--- src/rtl/uart_tx_queue.sv ---
// -----------------------------------------------------------------------------
// uart_tx_queue
//
// Byte FIFO in front of a UART transmitter. A producer pushes bytes with
// wr_en/wr_data; a four-state drain FSM (IDLE, LOAD, REQ, DRAIN) pops one byte
// at a time into the registered TX_DATA output and handshakes it to the UART
// with transmit/busy.
//
// Parameters
//   DEPTH  FIFO entries, power of two, 4..256
//   AW     pointer address width, log2(DEPTH)
//
// Ports
//   CLK       in   clock, all state on the rising edge
//   RST       in   asynchronous active-low reset
//   wr_en     in   producer write strobe, one byte per cycle
//   wr_data   in   byte to enqueue
//   full      out  DEPTH bytes stored
//   empty     out  zero bytes stored
//   overflow  out  one-cycle pulse after a write attempted while full
//   busy      in   transmitter busy
//   transmit  out  transmit request, high only in REQ (decoded from state)
//   TX_DATA   out  byte presented to the transmitter, loaded only in LOAD
//   level     out  occupancy 0..DEPTH (only with UART_TX_QUEUE_LEVEL_EN)
//
// Optional feature macro: UART_TX_QUEUE_LEVEL_EN adds the level port and its
// occupancy counter; without it full/empty come from the pointers alone.
// -----------------------------------------------------------------------------
module uart_tx_queue #(
    parameter int DEPTH = 16,
    parameter int AW    = 4
) (
    input  logic          CLK,
    input  logic          RST,
    input  logic          wr_en,
    input  logic [7:0]    wr_data,
    output logic          full,
    output logic          empty,
    output logic          overflow,
    input  logic          busy,
    output logic          transmit,
    output logic [7:0]    TX_DATA
`ifdef UART_TX_QUEUE_LEVEL_EN
    ,
    output logic [AW:0]   level
`endif
);

    typedef enum logic [1:0] {
        S_IDLE  = 2'd0,
        S_LOAD  = 2'd1,
        S_REQ   = 2'd2,
        S_DRAIN = 2'd3
    } state_t;

    state_t      state_q, state_d;
    logic [AW:0] wr_ptr_q, wr_ptr_d;
    logic [AW:0] rd_ptr_q, rd_ptr_d;
    logic [7:0]  tx_data_q, tx_data_d;
    logic        overflow_q, overflow_d;
    logic        push;
    logic        pop;

    logic [7:0]  mem [DEPTH];

    // A full FIFO drops the write; a pop in the same cycle does not rescue it
    // because full is evaluated from the pre-edge pointers.
    assign push = wr_en && !full;
    // The only pop point is LOAD, and LOAD is entered only when non-empty.
    assign pop  = (state_q == S_LOAD);

`ifdef UART_TX_QUEUE_LEVEL_EN
    logic [AW:0] level_q, level_d;

    always_comb begin
        level_d = level_q;
        case ({push, pop})
            2'b10:   level_d = level_q + (AW+1)'(1);
            2'b01:   level_d = level_q - (AW+1)'(1);
            default: level_d = level_q;
        endcase
    end

    always_ff @(posedge CLK or negedge RST) begin
        if (!RST) begin
            level_q <= '0;
        end else begin
            level_q <= level_d;
        end
    end

    assign level = level_q;
    assign empty = (level_q == '0);
    assign full  = (level_q == (AW+1)'(DEPTH));
`else
    // Extra wrap bit distinguishes full (same address, different lap) from
    // empty (identical pointers).
    assign empty = (wr_ptr_q == rd_ptr_q);
    assign full  = (wr_ptr_q[AW-1:0] == rd_ptr_q[AW-1:0]) &&
                   (wr_ptr_q[AW] != rd_ptr_q[AW]);
`endif

    // Storage: plain array, written on push, read into the TX_DATA register.
    always_ff @(posedge CLK) begin
        if (push) begin
            mem[wr_ptr_q[AW-1:0]] <= wr_data;
        end
    end

    // Datapath next-state.
    always_comb begin
        wr_ptr_d   = wr_ptr_q;
        rd_ptr_d   = rd_ptr_q;
        tx_data_d  = tx_data_q;
        overflow_d = wr_en && full;
        if (push) begin
            wr_ptr_d = wr_ptr_q + (AW+1)'(1);
        end
        if (pop) begin
            rd_ptr_d  = rd_ptr_q + (AW+1)'(1);
            tx_data_d = mem[rd_ptr_q[AW-1:0]];
        end
    end

    // Drain FSM next-state.
    always_comb begin
        state_d = state_q;
        case (state_q)
            S_IDLE: begin
                if (!empty && !busy) begin
                    state_d = S_LOAD;
                end
            end
            S_LOAD: begin
                state_d = S_REQ;
            end
            S_REQ: begin
                if (busy) begin
                    state_d = S_DRAIN;
                end
            end
            S_DRAIN: begin
                if (!busy) begin
                    state_d = S_IDLE;
                end
            end
            default: begin
                state_d = S_IDLE;
            end
        endcase
    end

    always_ff @(posedge CLK or negedge RST) begin
        if (!RST) begin
            state_q    <= S_IDLE;
            wr_ptr_q   <= '0;
            rd_ptr_q   <= '0;
            tx_data_q  <= 8'h00;
            overflow_q <= 1'b0;
        end else begin
            state_q    <= state_d;
            wr_ptr_q   <= wr_ptr_d;
            rd_ptr_q   <= rd_ptr_d;
            tx_data_q  <= tx_data_d;
            overflow_q <= overflow_d;
        end
    end

    // Decoded from the state register only, so reset drops it immediately and
    // busy has no combinational path to it.
    assign transmit = (state_q == S_REQ);
    assign TX_DATA  = tx_data_q;
    assign overflow = overflow_q;

endmodule

--- config.mk ---
export PLATFORM = ihp-sg13g2
export DESIGN_NAME = uart_tx_queue
export DESIGN_NICKNAME = d
export VERILOG_FILES = /design/src/rtl/uart_tx_queue.sv
export SDC_FILE = /design/constraint.sdc
export NUM_CORES = 1
export LEC_CHECK = 0
export ABC_AREA = 1
export ABC_CLOCK_PERIOD_IN_PS = 3500
export BUFFER_PORTS_ARGS = -buffer_cell sg13g2_buf_1
export CORE_MARGIN = 17
export CORE_UTILIZATION = 30
export DETAILED_ROUTE_END_ITERATION = 10
export GPL_TIMING_DRIVEN = 0
export SETUP_SLACK_MARGIN = 0.05
export SLEW_MARGIN = 20
export SYNTH_ARGS = -nofsm -noshare
export SYNTH_HDL_FRONTEND = slang
export SYNTH_SLANG_ARGS = --single-unit
export TNS_END_PERCENT = 10
--- constraint.sdc ---
create_clock -name CLK -period 3.5 [get_ports CLK]
set_input_delay 0.175 -clock CLK [delete_from_list [all_inputs] [get_ports CLK]]
set_output_delay 0.175 -clock CLK [all_outputs]
set_load 0.02 [all_outputs]
======== Word level (Yosys, flattened, before mapping) ========
Memory sizes are Yosys's and may differ from the RTL's. A register that Yosys moved wholly into a read port is not among the register bits.
Index checks and enable logic that the tools add are counted.
Widths: inputs -> output; s select.
operators by class
  $add $sub $neg .......................... 2
  $mul .................................... 0
  div/mod/pow operators ................... 0
  order comparisons ....................... 0
  eq/ne operators ......................... 9
  shift-type cells ........................ 0
  muxes and demuxes ....................... 6
  bitwise gates (word level) .............. 0
  reduce and logical (&&, ||, !) cells .... 10
operator list
  cell                 count
  $add 5x1->5 const B  2
  $pmux 2 s4           1
  $mux 2               3
  $ne 2x2->1 const B   3
  $eq 5x5->1           1
  $eq 2x2->1 const B   2
  $eq 4x4->1           1
  $logic_and 1x1->1    4
  $logic_not 1->1      4
  $reduce_and 3->1     1
  $eq 2x1->1 const B   1
  $logic_not 2->1      1
  $mux 1               2
  $ne 1x1->1           1
word-level totals
  flip-flop bits (word level) ............. 13
  bits in latches ......................... 0
  bits in writable memories ............... 128
  bits in read-only memories .............. 0
  input port bits ......................... 12
  output and inout bits ................... 12
  word-level logic and storage cells ...... 32
  memories kept ........................... 1
memories
  memory  depth  bits a word  read ports  clocked after Yosys merged registers in  wr ports  RTL line  RTL
  mem     16     8            1           1                                        1         64        logic [7:0] mem [DEPTH];

======== Logic depth before layout (Yosys ltp) ========
Gate-level depths: netlist of run 1.
  depth in word-level cells ............... 6
  gate-level depth with buffers ........... 11
  gate-level depth less buffers ........... 9

======== Worst setup path before layout of run 1 ========
Ideal clock, no wire load.
  path type ............................... register to register
  start point ............................. register wr_ptr_q[1]
  end point ............................... memory mem[0][0]
  setup time .............................. 118 ps
  arrival time ............................ 1,159 ps
  data required time ...................... 3,382 ps
  slack ................................... 2,223 ps
  cell stages (with the launch flop) ...... 10
  path buffers ............................ 2
  period minus slack after synthesis ...... 1,277 ps
  cell sequence ........................... dfrbpq_1 > buf_16 > xnor2_1 > nand2_2 > nor3_1 > nor3_2 > nand3_1 > buf_1 > nand2_1 > nand2_1
on the way
  word-level cells in the longest chain between the ends .. 6
RTL lines
  item                          RTL line  RTL
  start: declaration            57        logic [AW:0] wr_ptr_q, wr_ptr_d;
  start signal: assignment      162       wr_ptr_q <= wr_ptr_d;
  $eq 4x4->1                    99        assign full = (wr_ptr_q[AW-1:0] == rd_ptr_q[AW-1:0]) &&
  $logic_and 1x1->1             99
  via full                      37        output logic full,
  $logic_not 1->1               68        assign push = wr_en && !full;
  $logic_and 1x1->1             68
  $mux 1                        105       if (push) begin
  $mux 1 (not written as such)  106       mem[wr_ptr_q[AW-1:0]] <= wr_data;
  end: declaration              64
The timed path passes the listed nets, and every way through them passes these cells.

======== Worst setup path after layout of run 1 ========
  start point ............................. register rd_ptr_q[0]
  end point ............................... memory mem[5][3]
on the way
  word-level cells in the longest chain between the ends .. 6
RTL lines
  item                          RTL line  RTL
  start: declaration            58        logic [AW:0] rd_ptr_q, rd_ptr_d;
  start signal: assignment      163       rd_ptr_q <= rd_ptr_d;
  $eq 4x4->1                    99
  $logic_and 1x1->1             99
  $logic_not 1->1               68
  $logic_and 1x1->1             68
  $mux 1                        105
  $mux 1 (not written as such)  106
No other way between the ends.

==> results of run 1 <==
==> worst reg2reg max path, delay by kind of cell (launching register included) <==
| kind | cells | stage delay [ns] |
|---|---|---|
| xor+xnor | 1 | 0.14 |
| compound gates | 1 | 0.12 |
| flops | 1 | 0.19 |
| buf+inv | 4 | 0.61 |
| simple gates | 6 | 0.71 |
==> report_power, final <==
| part | internal [mW] | switching [mW] | total [mW] |
|---|---|---|---|
| clock network | 1.36 | 0.616 | 1.98 |
| logic | 0.795 | 1.33 | 2.12 |
| registers | 3.40 | 0.278 | 3.68 |
==> registers in the layout, indices dropped and copies added (netlist names) <==
name,count
mem,128
TX_DATA,8
overflow,1
wr_ptr_q,5
rd_ptr_q,5
state_q,2
==> area by class of cell <==
cell class	count	area, sq um	share of cell area [%]
flip-flops and latches	149	7300	44.6
inverters	29	158	0.964
repair buffers	73	539	3.29
clock buffers	49	1500	9.18
clock inverters	11	59.9	0.366
multi-input cells	614	5210	31.8
plain buffers	66	682	4.17
tie cells	128	929	5.67
==> path summary, 6_finish.rpt <==
kind	from	to	slack, ns
max	rd_ptr_q[0]$_DFFE_PN0P_	mem[5][3]$_DFFE_PP_	1.60
min	busy	state_q[0]$_DFFE_PN0P_	0.02
max reg2reg	rd_ptr_q[0]$_DFFE_PN0P_	mem[5][3]$_DFFE_PP_	1.60
min reg2reg	mem[9][1]$_DFFE_PP_	mem[9][1]$_DFFE_PP_	0.28
max in group asynchronous	RST	TX_DATA[1]$_DFFE_PN0P_	2.89
min in group asynchronous	RST	rd_ptr_q[0]$_DFFE_PN0P_	0.06
==> per-stage QoR <==
| stage | std cells | cell area, sq um | setup slack [ns] | hold slack (ns) |
|---|---|---|---|---|
| global route | 1119 | 16400 | 1.43 | 0.00209 |
| CTS | 1119 | 16400 | 1.62 | 0.00234 |
| floorplan | 986 | 14300 | 2.22 | 0.263 |
| detailed placement | 1058 | 14800 | 1.63 | 0.279 |
| global placement | 1001 | 14400 | 2.05 | 0.275 |
| finish | 1119 | 16400 | 1.60 | 0.0154 |
==> cells by family after synthesis <==
family | after synthesis | share of synthesized area (%)
buffers and inverters | 95 | 6.29
xor gates and xnor gates | 9 | 0.978
and+or+nand+nor | 487 | 29.9
AOI/OAI and AO/OA | 118 | 8.11
other | 1 | 0.0544
DFF | 149 | 54.7
==> cells in the final DEF, fill, tap and decap left out <==
cell type      count
a22oi_1            7
inv_1             40
nor3_2             1
nor2_1            17
nor2_2             3
buf_2             13
nand2_1          237
buf_4              6
tiehi            128
o21ai_1           70
and2_1             7
buf_1            112
dlygate4sd3_1      1
nand4_1            1
nor2b_1            2
nor3_1             3
dfrbpq_1         149
buf_16            17
buf_8             39
nand2b_1          61
a21oi_1           41
nand3_1          144
nand2_2           11
xnor2_1            9
==> per-layer routing <==
layer,up-vias,wire length [um]
Metal1,3318,-
Metal2,3076,16100
Metal3,232,14300
Metal4,8,2580
Metal5,-,48
==> run metrics, run 1 <==
CP Class register to register; hold_buf cts 1; Synth Cell Area ~13000 sq um; Post-Route Utilization 37.5%; critical path startpoint category register; synth top area cells dfrbpq_1 55%, nand2_1 13%, nand3_1 9.8%; H-tree depth 5; Routed WL per cell about 30 um; Post-CTS Setup Bufs 0; top cell family by delay on the critical path simple AND/OR/NAND/NOR gates; critical path's slowest cell buf_1; leakage power 1790 nW; max frequency 526 MHz; Register-to-Register Path Depth 12; Yosys top cell by area dfrbpq_1; failing checks fanout limit; CTS Buf Count 49; # nets final ~1100; total track usage 7.33%; Metal3 Use GR 11.1%; Mapped Cells 859; mean number of vias per cell 5.93; Die ar. 60000 sq um; initial antenna violation count 0; largest net degree at the start of global routing 17; crit-path most repeated cell nand2_2; vias in the first global route 6616; first-pass iteration count of the detailed router 5; filler instances 2802; hold depth 3; # rows 55; worst endpoint data arrival time 2.13 ns; share of cells above drive strength 1 8.04%; CTS max path bufs 3; Yosys warnings 1; Metal2 GRT Util 18.2%; Max VDD drop approximately 0.0066 V; residual DRC count 0; Tap Cells 0; Post-synth top cells 237 x nand2_1, 149 x dfrbpq_1, 144 x nand3_1; Power Total ~7.8 mW; Mean Syn Cell Area 15.5 sq um; input/output buffers 15; Starting Density 30.5%; Chip Height 245 um; FF+latch count, synth 149; most numerous cell in the Yosys netlist nand2_1; count of buffer and inverter cells on the critical path 4; fin crit share 54.3%; number of library cell types mapped by synthesis 23; type of the tightest min-delay check input pin to register; Routed Antenna Nets 0; WL final 33.1 mm; Placer Congestion 0.453; grt peak-use layer Metal2; final hold vios 0; Skew-Pair Late Insertion Delay 0.38 ns; PD cells approximately 480 nW/um^2; critical path capture point type register; first-pass GRT wire length 48.9 mm; status complete, but fails checks; RSZ-0062 raised after global routing no; synth-to-layout area growth 22.7%; total congestion overflow 0; root buffer cell buf_8; fin. max-slew vios 0; Starting DRT DRC Count approximately 480; Max-cap violations 0; HPWL Detailed 25.4 mm; setup TNS 0 ns; CTS tree done; GRT Metal4 Usage 0.922%; CTS Sinks ~150; Main synth FF type dfrbpq_1; core area 43700 sq um; ant diodes 0; clk slew on worst S/H paths 0.02 ns; pins over their fanout limit 1; Final min period around 1.9 ns; CP max stage delay 0.23 ns; Worst Tran Pin Value 0.354 ns; maximum fanout along the worst path 8; Synth top area share 54.7%; vias 6634; Resized Gates After CTS 0; num ports 24; WP data required between 3 and 4 ns; Slew Limit Headroom a little under nine tenths; clock skew 0.00660 ns; register area share after synthesis 54.7%; Chip Width around 240 um; setup violators final 0; stages on the worst setup path 12; crit path cell chain buf_8, buf_1, xnor2_1, nand2_2, nor2_2, nand2_2, nand2_2, nor2_2, nand2_2, buf_4, buf_1, o21ai_1
(Power assumes the default switching activity.)
==> run 2: changes to the inputs <==
Settings changed: ABC_AREA 1 to 0, ABC_CLOCK_PERIOD_IN_PS 3500 to 1800.
Clock period 3.5 ns to 1.8 ns, I/O delays scaled along.
==> run 2 against run 1 <==
The flow still finishes with violations (fanout limit). Non-clock buffer count is 28 lower. Flip-flop and latch count stayed put. Synthesized cell count is 42% lower. Register-to-register slack worse by 1.4 ns. Critical path depth is 3 lower. Core utilization is 0.14 points higher. Sequential share of layout area is 1.3 points higher.
==> run metrics, run 2 <==
total track usage 5.66% (-1.7 points); maximum fanout along the worst path 8 (unchanged); num ports 24 (unchanged); Worst Tran Pin Value 0.468 ns (+0.115 ns); root buffer cell buf_8; Top Metal Used Metal4; crit path cell chain buf_8, buf_4, xnor2_1, nand4_1, buf_4, buf_16, buf_2, nor2_1, buf_1; fin. max-slew vios 0 (unchanged); CP Class register to output port; Starting Density 30.6% (+0.059 points); most frequent standard cell in the layout excluding fill and tap cells dfrbpq_1; synth top area cells dfrbpq_1 56%, mux2_1 20%, mux4_1 8.5%; CTS tree done; Mapped Cells 501 (-42%); Post-CTS Setup Bufs 0 (unchanged); Finished Cell Area 15900 sq um (-2.8%); most numerous cell in the Yosys netlist dfrbpq_1; CP max stage delay 0.19 ns (-0.04 ns); final hold vios 0 (unchanged); status complete, but fails checks; FF+latch count, synth 149 (unchanged); Die ar. 58500 sq um (-2.6%); combinational share of power 27.0% (-0.2 points); first-pass iteration count of the detailed router 4 (-1); Synth top area share 56.3% (+1.7 points); clock skew 0.0118 ns (+0.00520 ns); H-tree depth 5 (unchanged); Yosys warnings 1 (unchanged); Power Total 15.1 mW (+94%); RSZ-0062 raised after global routing yes; residual DRC count 0 (unchanged); Main synth FF type dfrbpq_1; max frequency 599 MHz; filler instances 2541 (-9.3%); Max VDD drop 0.00422 V (-36%); WL Metal2 12.5 mm (-23%); vias 4309 (-35%); top cell family by delay on the critical path buffers and inverters; critical path startpoint category register; # nets final 745 (-34%); crit-path most repeated cell buf_4; Chip Height 242 um (-1.3%); share of cells above drive strength 1 11.9% (+3.8 points); Metal3 wire len 10.9 mm (-24%); Pint 11.7 mW (+110%); Starting DRT DRC Count 216 (-55%); vias in the first global route 4930 (-25%); Largest register FFs 128 (unchanged); Mean Syn Cell Area 25.9 sq um (+66%); pins over their fanout limit 1 (unchanged); Chip Width 242 um (-1.3%); # rows 54 (-1.8%); Tap Cells 0 (unchanged); leakage power 1770 nW (-1.2%); synth-to-layout area growth 22.9%; Placer Congestion 0.451 (-0.33%); WHS 0.0188 ns (+0.00336 ns); sw power 3.36 mW (+51%); CTS Buf Count 49 (unchanged); total congestion overflow 0 (unchanged); largest net degree at the start of global routing 17 (unchanged); critical path's slowest cell dfrbpq_1; Reg power frac 47.6% (+0.3 points); CTS max path bufs 3 (unchanged); CTS Sinks 149 (unchanged); CP startpoint rd_ptr_q[1]$_DFFE_PN0P_; ant diodes 0 (unchanged); hold path start wr_data[6]; Slew Limit Headroom 81.3% (-4.6 points); Yosys top cell by area dfrbpq_1; Max-cap violations 0 (unchanged); WL final 23.9 mm (-28%); Routed Antenna Nets 0 (unchanged); HPWL Detailed 17.7 mm (-30%); clock network fraction of design power 25.4% (about the same); Final min period 1.67 ns; type of the tightest min-delay check input pin to register; setup violators final 0 (unchanged); fin crit share ~93%; number of library cell types mapped by synthesis 27 (+17%); Routed WL per cell 32.2 um (+8.8%); Synth Cell Area 13000 sq um (-3.0%); WP data required 1.71 ns (-2.02 ns); register area share after synthesis 56.3% (+1.7 points); placed cell area 14200 sq um (-3.9%); Skew-Pair Late Insertion Delay 0.37 ns (about the same); Post-synth top cells 149 x dfrbpq_1, 145 x mux2_1, 29 x mux4_1; initial antenna violation count 0 (unchanged); failing checks fanout limit; most frequent cells in the layout 149 x dfrbpq_1, 145 x mux2_1, 128 x tiehi, 65 x buf_1, 46 x buf_8; mean number of vias per cell 5.81 (-2.0%); Post-Route Utilization 37.6% (+0.14 points); input/output buffers 15 (unchanged); Metal4 wire length 441 um (-83%); PD cells 949 nW/um^2 (+100%); clk slew on worst S/H paths 0.03 ns (about the same); count of buffer and inverter cells on the critical path 6 (+2); core area 42300 sq um (-3.2%); first-pass GRT wire length 36.5 mm (-25%); critical path capture point type output port; worst endpoint data arrival time 1.58 ns (-0.55 ns); Sw Ratio 22.2% (-6.3 points); worst r2r src rd_ptr_q[1]$_DFFE_PN0P_
## run 2: cell count changes after synthesis, moves of 11 or more
cell | previous run | this run
nand3_1 | 144 | 4
nand2_1 | 237 | 7
a21oi_1 | 41 | 18
mux4_1 | 0 | 29
nand2b_1 | 61 | 4
buf_1 | 40 | 26
mux2_1 | 0 | 145
nand2_2 | 11 | 0
o21ai_1 | 70 | 20
inv_1 | 29 | 4
nor2b_1 | 2 | 14
## run 2: kinds of logic after synthesis
logic type	synth area share (%)
flops	56.3
simple gates	3.81
buf+inv	5.83
xor+xnor	1.79
other cells	0.0560
mux	28.8
compound gates	3.33
## run 2: worst reg2reg max path: cells and delay by family (launching register included)
| family | cells | stage delay [ns] |
|---|---|---|
| AOI/OAI and AO/OA | 2 | 0.16 |
| buffers and inverters | 4 | 0.80 |
| DFF | 1 | 0.19 |
| muxes | 1 | 0.34 |
## run 2: timing repair
item	CTS	global route
hold buffers	7	0
endpoints found under the setup margin	50	26
resized for setup	5	4
endpoints found under the hold margin	16	0
## run 2: power by group through the flow
stage	logic (mW)	registers (mW)	clock network, mW
after floorplan	3.15	7.08	0
after global placement	3.85	7.21	0
after detailed placement	4.04	7.24	0
after CTS	4.10	7.21	3.86
after global routing	4.40	7.32	4.02
final	4.08	7.19	3.84
## run 2: path summary, 6_finish.rpt
kind	to	slack [ns]	cells after the start
worst max-delay path	empty	0.13	9
worst min-delay path	mem[7][6]$_DFFE_PP_	0.02	2
worst max register to register	TX_DATA[0]$_DFFE_PN0P_	0.19	7
worst min register to register	rd_ptr_q[4]$_DFFE_PN0P_	0.31	1
max in group asynchronous	wr_ptr_q[2]$_DFFE_PN0P_	0.91	4
min in group asynchronous	rd_ptr_q[0]$_DFFE_PN0P_	0.28	2
## run 2: through the flow
stage	TNS, ns	setup slack [ns]	cells
2_1_floorplan	0	0.636	628
3_5_place_dp	-0.149	-0.0235	675
5_1_grt	0	0.0158	742
6_report	0	0.129	742
4_1_cts	0	0.0502	742
3_3_place_gp	0	0.361	643
## run 2: cell type report
cell class	count	area (sq um)	area share, %
clock buffers	49	1500	9.45
flip-flops and latches	149	7300	45.9
plain buffers	57	733	4.61
repair buffers	54	475	2.99
clock inverters	11	59.9	0.376
inverters	4	21.8	0.137
tie cells	128	929	5.84
multi-input cells	290	4890	30.7
## run 2: layer usage
metal	vias up	global-route usage, %
Metal5	-	0
Metal4	0	0.172
Metal3	31	9.41
Metal2	1978	13.5
Metal1	2300	-
==> run 3: changes to the inputs <==
==> constraint.sdc (replaced) <==
create_clock -name CLK -period 1.8 [get_ports CLK]
set_input_delay 0.36 -clock CLK [delete_from_list [all_inputs] [get_ports CLK]]
set_output_delay 0.36 -clock CLK [all_outputs]
set_load 0.02 [all_outputs]
==> run 3 against run 2 <==
First-iteration DRC count is 3.7% lower. Final cell count is 0.67% higher. Largest power group unchanged. Via count is 0.35% higher. The flow still finishes with violations (fanout limit).
==> run metrics, run 3 (synthesis results as in run 2) <==
total track usage 5.69% (+0.035 points); type of the tightest min-delay check input pin to register; Final min period 1.77 ns (+0.0958 ns); critical path startpoint category register; Routed Antenna Nets 0 (unchanged); Max VDD drop 0.00424 V (+0.43%); mean number of vias per cell 5.79 (-0.32%); CTS max path bufs 3 (unchanged); residual DRC count 0 (unchanged); input/output buffers 15 (unchanged); Chip Width 242 um (unchanged); pre-CTS setup slack -0.0235 ns (unchanged); CP max stage delay 0.18 ns (about the same); clk slew on worst S/H paths 0.03 ns (about the same); area of the multi-input gates 4900 sq um (about the same); Die ar. 58500 sq um (unchanged); hold depth 3 (+1); leakage power 1770 nW (-0.18%); count of buffer and inverter cells on the critical path 6 (unchanged); maximum fanout along the worst path 8 (unchanged); Setup WS post-layout 0.0337 ns (-0.0958 ns); largest net degree at the start of global routing 17 (unchanged); first-pass iteration count of the detailed router 4 (unchanged); hold_buf cts 0 (-7); Metal3 wire len 11.0 mm (+0.69%); WP data required 1.44 ns (-0.27 ns); Reg power frac 46.9% (-0.7 points); Starting Density 30.6% (unchanged); Tap Cells 0 (unchanged); CP startpoint rd_ptr_q[1]$_DFFE_PN0P_; total congestion overflow 0 (unchanged); Post-Route Utilization 38.0% (+0.39 points); final hold vios 0 (unchanged); Routed WL per cell 32.3 um (+0.27%); ant diodes 0 (unchanged); worst endpoint data arrival time 1.41 ns (-0.17 ns); stages on the worst setup path 9 (unchanged); CTS Buf Count 49 (unchanged); CP Class register to output port; Chip Height 242 um (unchanged); vias in the first global route 4921 (-0.18%); synth-to-layout area growth 24.1%; setup TNS 0 ns (unchanged); Starting DRT DRC Count 208 (-3.7%); Register-to-Register Path Depth 18 (+11); setup violators final 0 (unchanged); num ports 24 (unchanged); combinational share of power 28.1% (+1.1 points); H-tree depth 5 (unchanged); share of cells above drive strength 1 12.4% (+0.59 points); crit path cell chain buf_8, buf_16, xnor2_1, nand4_1, buf_4, buf_16, buf_16, nor2_1, buf_2; root buffer cell buf_8; PD cells 954 nW/um^2 (+0.51%); Metal4 wire length 524 um (+19%); Max-cap violations 0 (unchanged); FF+latch area 7300 sq um (about the same); vias 4324 (+0.35%); # nets final 750 (+0.67%); WHS 0.176 ns (+0.157 ns); first-pass GRT wire length 36.7 mm (+0.61%); fin. max-slew vios 0 (unchanged); status complete, but fails checks; sw power 3.39 mW (+1.0%); Placer Congestion 0.451 (unchanged); Largest register FFs 128 (unchanged); core area 42300 sq um (unchanged); worst r2r src rd_ptr_q[1]$_DFFE_PN0P_; hold path start busy; critical path capture point type output port; WL Metal2 12.6 mm (+0.54%); initial antenna violation count 0 (unchanged); most frequent standard cell in the layout excluding fill and tap cells dfrbpq_1; CTS tree done; max frequency 566 MHz (-5.4%); crit-path most repeated cell buf_16; Skew-Pair Late Insertion Delay 0.37 ns (about the same); Power Total 15.3 mW (+1.6%); critical path's slowest cell dfrbpq_2; filler instances 2521 (-0.79%); # rows 54 (unchanged); HPWL Detailed 17.7 mm (unchanged); clock skew 0.0100 ns (-0.00176 ns); top cell family by delay on the critical path buffers and inverters; clock network fraction of design power 25.0% (-0.4 points); Slew Limit Headroom 82.1% (+0.80 points); WL final 24.1 mm (+0.94%); CTS Sinks 149 (unchanged); Pint 11.9 mW (+1.7%); Worst Tran Pin Value 0.448 ns (-0.0201 ns); Sw Ratio 22.1% (-0.12 points); failing checks fanout limit; most frequent cells in the layout 147 x dfrbpq_1, 145 x mux2_1, 128 x tiehi, 75 x buf_1, 49 x buf_8; fin crit share 98.1% (+5.3 points); RSZ-0062 raised after global routing yes; pins over their fanout limit 1 (unchanged)
run 3: cell type report:
| type | count | area share [%] |
|---|---|---|
| Clock buffer | 49 | 9.35 |
| Multi-Input combinational cell | 290 | 30.4 |
| Timing Repair Buffer | 59 | 3.95 |
| Tie cell | 128 | 5.78 |
| Sequential cell | 149 | 45.4 |
| Clock inverter | 11 | 0.372 |
| Inverter | 4 | 0.135 |
| Buffer | 57 | 4.56 |
run 3: what timing repair did:
| item | CTS | global route |
|---|---|---|
| setup buffers | 13 | 1 |
| gates resized for setup | 25 | 5 |
| pin swaps | 4 | 5 |
| endpoints found under the setup margin | 50 | 7 |
run 3: power by group through the flow:
stage                     sequential (mW)  combinational [mW]  clock [mW]
final                                7.19                4.31        3.83
after CTS                            7.21                4.30        3.86
after global routing                 7.32                4.66        4.02
after detailed placement             7.24                4.04           0
after floorplan                      7.08                3.15           0
after global placement               7.21                3.85           0
run 3: path summary, 6_finish.rpt:
kind                                            to  slack [ns]
max in group asynchronous  wr_ptr_q[2]$_DFFE_PN0P_        0.97
min in group asynchronous  rd_ptr_q[0]$_DFFE_PN0P_        0.23
hold reg to reg            rd_ptr_q[4]$_DFFE_PN0P_        0.31
setup reg to reg            state_q[0]$_DFFE_PN0P_        0.15
hold / removal              state_q[0]$_DFFE_PN0P_        0.18
setup / recovery                              full        0.03
run 3: worst min-delay path, stage by stage:
cell and delay [ns]:
buf_1 0.07, nand2_1 0.05, o21ai_1 0.04
run 3: metal layers:
layer	GRT usage [%]	vias to the layer above	share of wire, %
Metal1	-	2315	-
Metal2	13.6	1977	52
Metal3	9.44	32	46
Metal4	0.172	0	2.2
Metal5	0	-	0
run 3: per-stage QoR:
stage | instance area, sq um | cells
6_report | 16100 | 747
5_1_grt | 16100 | 747
4_1_cts | 16000 | 748
3_5_place_dp | 14200 | 675
3_3_place_gp | 14000 | 643
2_1_floorplan | 13900 | 628
